--- src/rtl/store_queue_if.sv ---
// Store queue port bundle: issue, AGU, CDB snoop, branch, load-query and
// data-memory write signals. The slave modport is the queue side.
interface store_queue_if #(
    parameter int N_ENTRY    = 8,
    parameter int ADDR_WIDTH = 17,
    parameter int DATA_WIDTH = 32,
    parameter int TAG_WIDTH  = 6,
    parameter int B_WIDTH    = 3
);
    localparam int PW = $clog2(N_ENTRY);
    localparam int CW = PW + 1;

    logic                  issue_valid;
    logic                  issue_ready;
    logic                  issue_fpr;
    logic                  issue_addr_valid;
    logic [ADDR_WIDTH-1:0] issue_addr;
    logic                  issue_data_valid;
    logic [TAG_WIDTH-1:0]  issue_data_tag;
    logic [DATA_WIDTH-1:0] issue_data;
    logic [B_WIDTH-1:0]    issue_b_count;
    logic [PW-1:0]         issue_idx;

    logic                  agu_valid;
    logic [PW-1:0]         agu_idx;
    logic [ADDR_WIDTH-1:0] agu_addr;

    logic                  gpr_cdb_valid;
    logic [TAG_WIDTH-1:0]  gpr_cdb_tag;
    logic [DATA_WIDTH-1:0] gpr_cdb_data;
    logic                  fpr_cdb_valid;
    logic [TAG_WIDTH-1:0]  fpr_cdb_tag;
    logic [DATA_WIDTH-1:0] fpr_cdb_data;

    logic                  b_commit;
    logic                  failure;

    logic [CW-1:0]         ld_older;
    logic [ADDR_WIDTH-1:0] ld_addr;
    logic                  ld_ready;
    logic                  ld_hit;
    logic [DATA_WIDTH-1:0] ld_data;

    logic                  mem_we;
    logic [ADDR_WIDTH-1:0] mem_addr;
    logic [DATA_WIDTH-1:0] mem_din;

    logic [CW-1:0]         sq_count;
    logic                  sq_empty;

    modport master (
        output issue_valid, issue_fpr, issue_addr_valid, issue_addr,
               issue_data_valid, issue_data_tag, issue_data, issue_b_count,
               agu_valid, agu_idx, agu_addr,
               gpr_cdb_valid, gpr_cdb_tag, gpr_cdb_data,
               fpr_cdb_valid, fpr_cdb_tag, fpr_cdb_data,
               b_commit, failure, ld_older, ld_addr,
        input  issue_ready, issue_idx, ld_ready, ld_hit, ld_data,
               mem_we, mem_addr, mem_din, sq_count, sq_empty
    );

    modport slave (
        input  issue_valid, issue_fpr, issue_addr_valid, issue_addr,
               issue_data_valid, issue_data_tag, issue_data, issue_b_count,
               agu_valid, agu_idx, agu_addr,
               gpr_cdb_valid, gpr_cdb_tag, gpr_cdb_data,
               fpr_cdb_valid, fpr_cdb_tag, fpr_cdb_data,
               b_commit, failure, ld_older, ld_addr,
        output issue_ready, issue_idx, ld_ready, ld_hit, ld_data,
               mem_we, mem_addr, mem_din, sq_count, sq_empty
    );
endinterface

--- src/rtl/store_queue.sv ---
// Circular store queue: holds stores until address, data and branch state
// are resolved, commits in order, and serves load forwarding queries.
module store_queue #(
    parameter int N_ENTRY    = 8,
    parameter int ADDR_WIDTH = 17,
    parameter int DATA_WIDTH = 32,
    parameter int TAG_WIDTH  = 6,
    parameter int B_WIDTH    = 3
) (
    input  logic         clk,
    input  logic         reset,
    store_queue_if.slave bus
);
    localparam int PW = $clog2(N_ENTRY);
    localparam int CW = PW + 1;

    logic [PW-1:0]         head_q, head_d;
    logic [PW-1:0]         tail_q, tail_d;
    logic [CW-1:0]         count_q, count_d;

    logic                  av_q   [N_ENTRY];
    logic                  av_d   [N_ENTRY];
    logic [ADDR_WIDTH-1:0] addr_q [N_ENTRY];
    logic [ADDR_WIDTH-1:0] addr_d [N_ENTRY];
    logic                  fpr_q  [N_ENTRY];
    logic                  fpr_d  [N_ENTRY];
    logic                  dv_q   [N_ENTRY];
    logic                  dv_d   [N_ENTRY];
    logic [TAG_WIDTH-1:0]  tag_q  [N_ENTRY];
    logic [TAG_WIDTH-1:0]  tag_d  [N_ENTRY];
    logic [DATA_WIDTH-1:0] data_q [N_ENTRY];
    logic [DATA_WIDTH-1:0] data_d [N_ENTRY];
    logic [B_WIDTH-1:0]    bc_q   [N_ENTRY];
    logic [B_WIDTH-1:0]    bc_d   [N_ENTRY];

    logic                  jc_valid_q;
    logic [ADDR_WIDTH-1:0] jc_addr_q;
    logic [DATA_WIDTH-1:0] jc_data_q;

    logic                  commit;
    logic                  accept;
    logic                  bc_dec;
    logic [CW-1:0]         survivors;
    logic                  occ        [N_ENTRY];
    logic [PW-1:0]         win_idx    [N_ENTRY];
    logic                  snoop_hit  [N_ENTRY];
    logic [DATA_WIDTH-1:0] snoop_data [N_ENTRY];
    logic                  iss_snoop;
    logic [DATA_WIDTH-1:0] iss_cdb_data;
    logic [B_WIDTH-1:0]    issue_bc;

    assign commit = (count_q != '0) && (bc_q[head_q] == '0) && av_q[head_q] && dv_q[head_q];
    assign bus.issue_ready = ((count_q < CW'(N_ENTRY)) || commit) && !bus.failure;
    assign accept = bus.issue_valid && bus.issue_ready;
    assign bc_dec = bus.b_commit && !bus.failure;

    assign bus.issue_idx = tail_q;
    assign bus.mem_we    = commit;
    assign bus.mem_addr  = addr_q[head_q];
    assign bus.mem_din   = data_q[head_q];
    assign bus.sq_count  = count_q;
    assign bus.sq_empty  = (count_q == '0);

    // Occupancy is derived from the distance to head, so entries never move.
    always_comb begin
        for (int unsigned i = 0; i < N_ENTRY; i++) begin
            win_idx[i] = head_q + PW'(i);
            occ[i]     = {1'b0, PW'(PW'(i) - head_q)} < count_q;
        end
    end

    always_comb begin
        for (int unsigned i = 0; i < N_ENTRY; i++) begin
            if (fpr_q[i]) begin
                snoop_hit[i]  = bus.fpr_cdb_valid && (bus.fpr_cdb_tag == tag_q[i]);
                snoop_data[i] = bus.fpr_cdb_data;
            end else begin
                snoop_hit[i]  = bus.gpr_cdb_valid && (bus.gpr_cdb_tag == tag_q[i]);
                snoop_data[i] = bus.gpr_cdb_data;
            end
        end
    end

    always_comb begin
        if (bus.issue_fpr) begin
            iss_snoop    = bus.fpr_cdb_valid && (bus.fpr_cdb_tag == bus.issue_data_tag);
            iss_cdb_data = bus.fpr_cdb_data;
        end else begin
            iss_snoop    = bus.gpr_cdb_valid && (bus.gpr_cdb_tag == bus.issue_data_tag);
            iss_cdb_data = bus.gpr_cdb_data;
        end
        // The issuing store counted a branch that resolves this same cycle.
        issue_bc = bus.issue_b_count;
        if (bc_dec && bus.issue_b_count != '0) issue_bc = bus.issue_b_count - B_WIDTH'(1);
    end

    always_comb begin
        survivors = '0;
        for (int unsigned i = 0; i < N_ENTRY; i++) begin
            if (occ[i] && bc_q[i] == '0) survivors = survivors + CW'(1);
        end
    end

    always_comb begin
        head_d = head_q + PW'(commit);
        if (bus.failure) begin
            tail_d  = head_q + survivors[PW-1:0];
            count_d = survivors - CW'(commit);
        end else begin
            tail_d  = tail_q + PW'(accept);
            count_d = count_q + CW'(accept) - CW'(commit);
        end

        av_d   = av_q;
        addr_d = addr_q;
        fpr_d  = fpr_q;
        dv_d   = dv_q;
        tag_d  = tag_q;
        data_d = data_q;
        bc_d   = bc_q;

        for (int unsigned i = 0; i < N_ENTRY; i++) begin
            if (accept && tail_q == PW'(i)) begin
                av_d[i]   = bus.issue_addr_valid;
                addr_d[i] = bus.issue_addr;
                fpr_d[i]  = bus.issue_fpr;
                tag_d[i]  = bus.issue_data_tag;
                bc_d[i]   = issue_bc;
                if (bus.issue_data_valid) begin
                    dv_d[i]   = 1'b1;
                    data_d[i] = bus.issue_data;
                end else if (iss_snoop) begin
                    dv_d[i]   = 1'b1;
                    data_d[i] = iss_cdb_data;
                end else begin
                    dv_d[i]   = 1'b0;
                    data_d[i] = bus.issue_data;
                end
            end else if (occ[i]) begin
                if (bus.agu_valid && bus.agu_idx == PW'(i)) begin
                    av_d[i]   = 1'b1;
                    addr_d[i] = bus.agu_addr;
                end
                if (!dv_q[i] && snoop_hit[i]) begin
                    dv_d[i]   = 1'b1;
                    data_d[i] = snoop_data[i];
                end
                if (bc_dec && bc_q[i] != '0) bc_d[i] = bc_q[i] - B_WIDTH'(1);
            end
        end
    end

    // Youngest matching window entry wins; the just-committed register covers
    // the store whose memory write lands in the same cycle as the load read.
    always_comb begin
        bus.ld_ready = 1'b1;
        bus.ld_hit   = 1'b0;
        bus.ld_data  = '0;
        for (int unsigned k = 0; k < N_ENTRY; k++) begin
            if (CW'(k) < bus.ld_older) begin
                if (!(av_q[win_idx[k]] && dv_q[win_idx[k]])) bus.ld_ready = 1'b0;
                if (av_q[win_idx[k]] && addr_q[win_idx[k]] == bus.ld_addr) begin
                    bus.ld_hit  = 1'b1;
                    bus.ld_data = data_q[win_idx[k]];
                end
            end
        end
        if (!bus.ld_hit && jc_valid_q && jc_addr_q == bus.ld_addr) begin
            bus.ld_hit  = 1'b1;
            bus.ld_data = jc_data_q;
        end
    end

    always_ff @(posedge clk or posedge reset) begin
        if (reset) begin
            head_q     <= '0;
            tail_q     <= '0;
            count_q    <= '0;
            jc_valid_q <= 1'b0;
            jc_addr_q  <= '0;
            jc_data_q  <= '0;
            for (int unsigned i = 0; i < N_ENTRY; i++) begin
                av_q[i]   <= 1'b0;
                addr_q[i] <= '0;
                fpr_q[i]  <= 1'b0;
                dv_q[i]   <= 1'b0;
                tag_q[i]  <= '0;
                data_q[i] <= '0;
                bc_q[i]   <= '0;
            end
        end else begin
            head_q     <= head_d;
            tail_q     <= tail_d;
            count_q    <= count_d;
            jc_valid_q <= commit;
            jc_addr_q  <= addr_q[head_q];
            jc_data_q  <= data_q[head_q];
            for (int unsigned i = 0; i < N_ENTRY; i++) begin
                av_q[i]   <= av_d[i];
                addr_q[i] <= addr_d[i];
                fpr_q[i]  <= fpr_d[i];
                dv_q[i]   <= dv_d[i];
                tag_q[i]  <= tag_d[i];
                data_q[i] <= data_d[i];
                bc_q[i]   <= bc_d[i];
            end
        end
    end
endmodule

--- src/flat_wrapper.sv ---
// flat-port wrapper written by rule: the top's interface ports become plain ports
module store_queue_flat 
#(
    parameter int N_ENTRY    = 8,
    parameter int ADDR_WIDTH = 17,
    parameter int DATA_WIDTH = 32,
    parameter int TAG_WIDTH  = 6,
    parameter int B_WIDTH    = 3
)
  (clk, reset, bus_issue_valid, bus_issue_fpr, bus_issue_addr_valid, bus_issue_addr, bus_issue_data_valid, bus_issue_data_tag, bus_issue_data, bus_issue_b_count, bus_agu_valid, bus_agu_idx, bus_agu_addr, bus_gpr_cdb_valid, bus_gpr_cdb_tag, bus_gpr_cdb_data, bus_fpr_cdb_valid, bus_fpr_cdb_tag, bus_fpr_cdb_data, bus_b_commit, bus_failure, bus_ld_older, bus_ld_addr, bus_issue_ready, bus_issue_idx, bus_ld_ready, bus_ld_hit, bus_ld_data, bus_mem_we, bus_mem_addr, bus_mem_din, bus_sq_count, bus_sq_empty);
  store_queue_if #(.N_ENTRY(N_ENTRY), .ADDR_WIDTH(ADDR_WIDTH), .DATA_WIDTH(DATA_WIDTH), .TAG_WIDTH(TAG_WIDTH), .B_WIDTH(B_WIDTH)) bus_i ();
  input  logic clk;
  input  logic reset;
  input wire logic [$bits(bus_i.issue_valid)-1:0] bus_issue_valid;
  input wire logic [$bits(bus_i.issue_fpr)-1:0] bus_issue_fpr;
  input wire logic [$bits(bus_i.issue_addr_valid)-1:0] bus_issue_addr_valid;
  input wire logic [$bits(bus_i.issue_addr)-1:0] bus_issue_addr;
  input wire logic [$bits(bus_i.issue_data_valid)-1:0] bus_issue_data_valid;
  input wire logic [$bits(bus_i.issue_data_tag)-1:0] bus_issue_data_tag;
  input wire logic [$bits(bus_i.issue_data)-1:0] bus_issue_data;
  input wire logic [$bits(bus_i.issue_b_count)-1:0] bus_issue_b_count;
  input wire logic [$bits(bus_i.agu_valid)-1:0] bus_agu_valid;
  input wire logic [$bits(bus_i.agu_idx)-1:0] bus_agu_idx;
  input wire logic [$bits(bus_i.agu_addr)-1:0] bus_agu_addr;
  input wire logic [$bits(bus_i.gpr_cdb_valid)-1:0] bus_gpr_cdb_valid;
  input wire logic [$bits(bus_i.gpr_cdb_tag)-1:0] bus_gpr_cdb_tag;
  input wire logic [$bits(bus_i.gpr_cdb_data)-1:0] bus_gpr_cdb_data;
  input wire logic [$bits(bus_i.fpr_cdb_valid)-1:0] bus_fpr_cdb_valid;
  input wire logic [$bits(bus_i.fpr_cdb_tag)-1:0] bus_fpr_cdb_tag;
  input wire logic [$bits(bus_i.fpr_cdb_data)-1:0] bus_fpr_cdb_data;
  input wire logic [$bits(bus_i.b_commit)-1:0] bus_b_commit;
  input wire logic [$bits(bus_i.failure)-1:0] bus_failure;
  input wire logic [$bits(bus_i.ld_older)-1:0] bus_ld_older;
  input wire logic [$bits(bus_i.ld_addr)-1:0] bus_ld_addr;
  output wire logic [$bits(bus_i.issue_ready)-1:0] bus_issue_ready;
  output wire logic [$bits(bus_i.issue_idx)-1:0] bus_issue_idx;
  output wire logic [$bits(bus_i.ld_ready)-1:0] bus_ld_ready;
  output wire logic [$bits(bus_i.ld_hit)-1:0] bus_ld_hit;
  output wire logic [$bits(bus_i.ld_data)-1:0] bus_ld_data;
  output wire logic [$bits(bus_i.mem_we)-1:0] bus_mem_we;
  output wire logic [$bits(bus_i.mem_addr)-1:0] bus_mem_addr;
  output wire logic [$bits(bus_i.mem_din)-1:0] bus_mem_din;
  output wire logic [$bits(bus_i.sq_count)-1:0] bus_sq_count;
  output wire logic [$bits(bus_i.sq_empty)-1:0] bus_sq_empty;
  assign bus_i.issue_valid = bus_issue_valid;
  assign bus_i.issue_fpr = bus_issue_fpr;
  assign bus_i.issue_addr_valid = bus_issue_addr_valid;
  assign bus_i.issue_addr = bus_issue_addr;
  assign bus_i.issue_data_valid = bus_issue_data_valid;
  assign bus_i.issue_data_tag = bus_issue_data_tag;
  assign bus_i.issue_data = bus_issue_data;
  assign bus_i.issue_b_count = bus_issue_b_count;
  assign bus_i.agu_valid = bus_agu_valid;
  assign bus_i.agu_idx = bus_agu_idx;
  assign bus_i.agu_addr = bus_agu_addr;
  assign bus_i.gpr_cdb_valid = bus_gpr_cdb_valid;
  assign bus_i.gpr_cdb_tag = bus_gpr_cdb_tag;
  assign bus_i.gpr_cdb_data = bus_gpr_cdb_data;
  assign bus_i.fpr_cdb_valid = bus_fpr_cdb_valid;
  assign bus_i.fpr_cdb_tag = bus_fpr_cdb_tag;
  assign bus_i.fpr_cdb_data = bus_fpr_cdb_data;
  assign bus_i.b_commit = bus_b_commit;
  assign bus_i.failure = bus_failure;
  assign bus_i.ld_older = bus_ld_older;
  assign bus_i.ld_addr = bus_ld_addr;
  assign bus_issue_ready = bus_i.issue_ready;
  assign bus_issue_idx = bus_i.issue_idx;
  assign bus_ld_ready = bus_i.ld_ready;
  assign bus_ld_hit = bus_i.ld_hit;
  assign bus_ld_data = bus_i.ld_data;
  assign bus_mem_we = bus_i.mem_we;
  assign bus_mem_addr = bus_i.mem_addr;
  assign bus_mem_din = bus_i.mem_din;
  assign bus_sq_count = bus_i.sq_count;
  assign bus_sq_empty = bus_i.sq_empty;
  store_queue #(.N_ENTRY(N_ENTRY), .ADDR_WIDTH(ADDR_WIDTH), .DATA_WIDTH(DATA_WIDTH), .TAG_WIDTH(TAG_WIDTH), .B_WIDTH(B_WIDTH)) u_core (.clk(clk), .reset(reset), .bus(bus_i));
endmodule
--- config.mk ---
export PLATFORM = asap7
export DESIGN_NAME = store_queue_flat
export DESIGN_NICKNAME = d
export VERILOG_FILES = /design/src/rtl/store_queue_if.sv /design/src/rtl/store_queue.sv /design/src/flat_wrapper.sv
export SDC_FILE = /design/constraint.sdc
export NUM_CORES = 2
export LEC_CHECK = 0
export BUFFER_PORTS_ARGS = -buffer_cell BUFx2_ASAP7_75t_R
export CAP_MARGIN = 40
export CORE_MARGIN = 1
export CORE_UTILIZATION = 30
export CORNER = BC
export DETAILED_ROUTE_END_ITERATION = 10
export MAX_ROUTING_LAYER = M5
export PLACE_DENSITY_LB_ADDON = 0.08
export REMOVE_ABC_BUFFERS = 1
export SLEW_MARGIN = 0
export SYNTH_ARGS = -nofsm -noshare
export SYNTH_HDL_FRONTEND = slang
export SYNTH_SLANG_ARGS = --single-unit
--- constraint.sdc ---
# times in ps, capacitances in fF
create_clock -name clk -period 1690 [get_ports clk]
set_input_delay 253.5 -clock clk [delete_from_list [all_inputs] [get_ports clk]]
set_output_delay 253.5 -clock clk [all_outputs]
set_load 0.5 [all_outputs]
* Word level (Yosys, flattened, before mapping)
Cells that the tools add are included.
** Storage, ports and cells
- Word-level logic and storage cells :: 647
- Bits in registers :: 548
- Output and inout port bits :: 93
** Cells by class
- Bitwise operators :: 8
- Reduce and logical (&&, ||, !) cells :: 172
- Muxes and demuxes :: 302
- Eq/ne operators :: 41
- Magnitude comparators :: 25
- Add/subtract/negate cells :: 37
** Operators with widths (count)
- two-way mux 32 bit :: 68
- binary-select mux 32 bit (select 3 bit) :: 8
- two-way mux 17 bit :: 40
- binary-select mux 17 bit (select 3 bit) :: 8
- == test 17 bit :: 9
- two-way mux 1 bit :: 125
- == test 6 bit :: 18
- two-way mux 3 bit :: 28
- logical AND 1 bit :: 83
- nonzero test 2 bit :: 32
- binary-select mux 1 bit (select 3 bit) :: 16
- AND reduction 2 bit :: 24
- logical NOT 3 bit :: 11
- >= comparator 4 bit, second input constant :: 8
- less-than comparator 3 x 4 -> 1 bit :: 8
- two-way mux 4 bit :: 8
- inverter 3 -> 4 bit :: 8
- nonzero test 3 bit :: 9
- subtractor 3 x 1 -> 3 bit, second input constant :: 9
- adder 4 x 1 -> 4 bit, second input constant :: 6
- == test 3 bit, second input constant :: 8
- less-than comparator 3 x 4 -> 1 bit, first input constant :: 4
- adder 3 bit, second input constant :: 4
- == test 3 x 2 -> 1 bit, second input constant :: 4
- 19 further kinds :: 39

* Logic depth before layout (Yosys ltp)
- Depth after elaboration :: 26
- Depth in mapped cells :: 23
- Mapped depth without buffers :: 18

* Worst setup path before layout
OpenSTA, ideal clock, no wires.
- Path kind :: in2out
- Start point :: input bus_ld_addr[6]
- End point :: output bus_ld_data[10]
- Stages on the path :: 14
- Buffers on the path :: 4
- Setup slack :: 905.0 ps
- Arrival :: 531.5 ps
- Cells stage by stage :: BUFx2 > INVx1 > BUFx2 > OR3x1 > AND5x1 > OA221x2 > AND5x1 > NAND3x1 > BUFx3 > BUFx2 > OAI21x1 > OAI22x1 > AO221x1 > AO222x2
** Between the ends
- Word-level cells in the longest chain between the ends :: 22
** Ends and longest elaborated chain
- from (decl) :: line flat_wrapper.sv:34 : input wire logic [$bits(bus_i.ld_addr)-1:0] bus_ld_addr;
- == test 17 bit :: line store_queue.sv:162 : if (av_q[win_idx[k]] && addr_q[win_idx[k]] == bus.ld_addr) begin
- logical AND 1 bit :: line store_queue.sv:162
- two-way mux 1 bit :: line store_queue.sv:162
- two-way mux 1 bit :: line store_queue.sv:160 : if (CW'(k) < bus.ld_older) begin
- two-way mux 1 bit :: line store_queue.sv:162
- two-way mux 1 bit :: line store_queue.sv:160
- two-way mux 1 bit :: line store_queue.sv:162
- two-way mux 1 bit :: line store_queue.sv:160
- [... 5 more ...]
- two-way mux 1 bit :: line store_queue.sv:160
- two-way mux 1 bit :: line store_queue.sv:162
- two-way mux 1 bit :: line store_queue.sv:160
- two-way mux 1 bit :: line store_queue.sv:162
- two-way mux 1 bit :: line store_queue.sv:160
- logical NOT 1 bit :: line store_queue.sv:168 : if (!bus.ld_hit && jc_valid_q && jc_addr_q == bus.ld_addr) begin
- logical AND 1 bit (2 in a row) :: line store_queue.sv:168
- two-way mux 32 bit (*) :: line store_queue.sv:168
- to (decl) :: line flat_wrapper.sv:39 : output wire logic [$bits(bus_i.ld_data)-1:0] bus_ld_data;
Mark *: on every way between the ends. The rest lies on a longest branch, timed or not.

* Worst setup path in the final report
- Start point :: register u_core.head_q[1]
- End point :: output bus_ld_data[1]
** Between the ends
- Word-level cells in the longest chain between the ends :: 26
** Ends and longest elaborated chain
- from (decl) :: line store_queue.sv:17 : logic [PW-1:0] head_q, head_d;
- from (signal assigned) :: line store_queue.sv:176 : head_q <= '0;
- from (signal assigned) :: line store_queue.sv:192 : head_q <= head_d;
- parallel branches: the longest is 25 deep, another holds adder 3 x 1 -> 3 bit
- two-way mux 32 bit (*) :: line store_queue.sv:168
Every way passes the cells marked *. The select of a mux whose other input is x is not followed.

==> reports/summary.txt <==
Synth unique cells: 51
FILL cells: 14100
DRC: 0
Synth Flop Type: DFFASRHQNx1
Mapped Avg Cell Area: 0.117 um2
Pins Over Slew Limit: 26
Synth Instances: 7231
Clock H-tree levels: 2
I/O pins: 279
#FFs+latches synth: 548
Fin. Hold Viols: 0
Largest net degree at the start of global routing: 129
Via/cell ratio: 9.27
Post-synth ARST share: 1.00
Gpl congestion: 0.683
CTS-repair resized insts: 0
Syn-to-layout area delta: 6.33%
Slew headroom: -0.173
Yosys warns: 1
Core ar.: 0.00280 mm2
Buffers on Ports: 278
Worst-Margin Slew: 375 ps
Pwr per Cell Area: 7370 mW/mm2
Seq/Total Area, Yosys: 0.246
Worst-Skew Late Latency: 83 ps
Clk sinks: 548
DRT iter0 DRCs: 1866
Placed cell count: 8071
Req. time, crit path: 1437 ps
Final Util: 0.320
Worst-case clock buffer depth: 3
Min Clock Period, post-route: 1143 ps
Share of layout cells above drive strength 1: 0.380
Die area: 0.00303 mm2
Worst Setup Start Kind: flip-flop
Pre-CTS WS: 716 ps
Vias: 75500
Hold_buf cts: 0
Crit path DAT: 889 ps
Crit-path cells: BUFx3 -> BUFx6f -> BUFx6f -> AND2x2 -> AOI21x1 -> AOI211x1 -> OA21x2 -> OR5x1 -> OR5x1 -> BUFx3 -> NOR3x1 -> BUFx3 -> OA211x2 -> OAI22x1 -> AO221x1 -> AO222x2 -> BUFx2
Final setup fails: 0
Most frequent cells in the layout: AO21x1 (1002), NAND2x1 (889), OA211x2 (813), OA21x2 (648)
Fin Clk Skew: 11.6 ps
CP bufs+invs: 6
Max VDD drop: 0.00240 V
Fin nets: 7723
CTS root buffer: BUFx16f
Mapped Area: 844 um2
Die X-Extent: 55.0 um
Failing checks: max-slew violations
Slowest stage delay, CP: 68 ps
MaxCap Viol Count: 0
Post-route setup slack: 547 ps
Total power: 6.62 mW
CP max FO: 111
Remaining global-route overflow: 0
Max Fclk: 875 MHz
Diodes inserted: 0
Clock slew at the register clock pins of the worst setup and hold paths: 13 ps
Die Y-Extent: 55.0 um
Non-filler cells, final: 8153
Dpl hpwl: 22700 um
Detailed Routing Iterations Pass 1: 6
Post-route antenna net violation count: 0
WL final: 35100 um
CP Capture Type: primary output
Commonest non-fill, non-tap cell in the layout: AO21x1
Setup CP Type: flip-flop to primary output
CTS tree: built
# Post-CTS Setup Buffers: 0
Period utilization: 0.676
First-pass GRT wire length: 47000 um
Min-delay worst type: flip-flop to flip-flop
Num CTS Buffers: 39
CP max stage cell: BUFx6f
Total track usage: 0.173
Vias in the first global route: 61200
WL/cell: 4.30 um
Outcome: complete, but fails checks
Std cell rows: 196
RSZ-0062 raised after global routing: false
Cell mode on critical path: BUFx3
CP top delay family: buffers and inverters
Leak: 529 nW
Initial Utilization: 0.301
Setup TNS: 0 ps
[flip-flops by register name, indices dropped and copies added, names as in the netlist]
| signal | flops |
|---|---|
| u_core.av_q | 8 |
| u_core.jc_data_q | 32 |
| u_core.tag_q | 48 |
| u_core.bus.sq_count | 4 |
| u_core.addr_q | 136 |
| u_core.bc_q | 24 |
| u_core.dv_q | 8 |
| u_core.jc_valid_q | 1 |
| u_core.data_q | 256 |
| u_core.bus.issue_idx | 3 |
| u_core.head_q | 3 |
| u_core.jc_addr_q | 17 |
| u_core.fpr_q | 8 |
[metrics by stage]
step / hold slack (ps) / instance area [um2]
after floorplan: 47.5 / 812
after global placement: 49.0 / 862
after detailed placement: 49.4 / 873
after CTS: 49.8 / 894
after global routing: 51.0 / 897
final: 49.6 / 897
[synthesized netlist by cell type (all sizes together) (44+ instances only)]
cell type  instances  share of area
AO21            1002           0.10
NAND2            896          0.093
OA211            813           0.11
BUF              723          0.066
OA21             648          0.078
INV              551          0.029
DFFASRHQN        548           0.25
AND2             512          0.053
NOR2             228          0.024
AOI21            171          0.024
OR3              158          0.016
OAI21            115          0.016
XOR2             111          0.021
OR2               92         0.0095
OR4               92          0.011
XNOR2             84          0.016
AOI211            72          0.015
AND3              69         0.0072
AND4              51         0.0062
AO221             44         0.0076
[worst min-delay path, stage by stage, from the launching register on]
cell and delay, ps:
DFFASRHQNx1 43, OAI21x1 7, OA21x2 12
[power breakdown]
group          internal [mW]  total [mW]  switching (mW)
Clock                  0.337       0.565           0.228
Combinational           2.46        4.94            2.48
Sequential             0.854        1.12           0.265
Total                   3.65        6.62            2.97
[final timing paths]
path	startpoint	to	slack, ps	cells past startpoint
max	u_core.head_q[1]	bus_ld_data[1]	547	17
min	u_core.bc_q[20]	u_core.bc_q[20]	50	2
max reg2reg	u_core.head_q[0]	u_core.bus.issue_idx[2]	944	19
min reg2reg	u_core.bc_q[20]	u_core.bc_q[20]	50	2
max in group asynchronous	reset	u_core.addr_q[24]	1262	5
min in group asynchronous	reset	u_core.bus.sq_count[3]	187	2
[metal layers]
metal	wire length, um	track usage	up-vias
M1	-	-	25400
M2	14500	0.324	45300
M3	17400	0.281	4414
M4	2420	0.0189	372
M5	680	0.0174	0
M6	0	-	0
M7	0	-	-
[layout make-up]
| class | count | area [um2] | area share |
|---|---|---|---|
| well taps | 590 | 17.2 | 0.0192 |
| multi-input cells | 5408 | 557 | 0.621 |
| clock buffers | 53 | 18.5 | 0.0207 |
| flip-flops and latches | 548 | 208 | 0.231 |
| repair buffers | 436 | 45.2 | 0.0503 |
| clock inverters | 19 | 3.15 | 0.00351 |
| tie cells | 548 | 24.0 | 0.0267 |
| inverters | 551 | 24.4 | 0.0271 |
[cells by family (layout without fill, tap and decap cells)]
logic type / Yosys count / after routing / synth area share
other cells: 1 / 548 / 0.0000518
buf+inv: 1274 / 1059 / 0.0948
xor+xnor: 195 / 195 / 0.0371
flops: 548 / 548 / 0.246
compound gates: 3029 / 3029 / 0.388
fa+ha+maj: 16 / 16 / 0.00292
simple gates: 2168 / 2168 / 0.231
(Power assumes the default switching activity.)
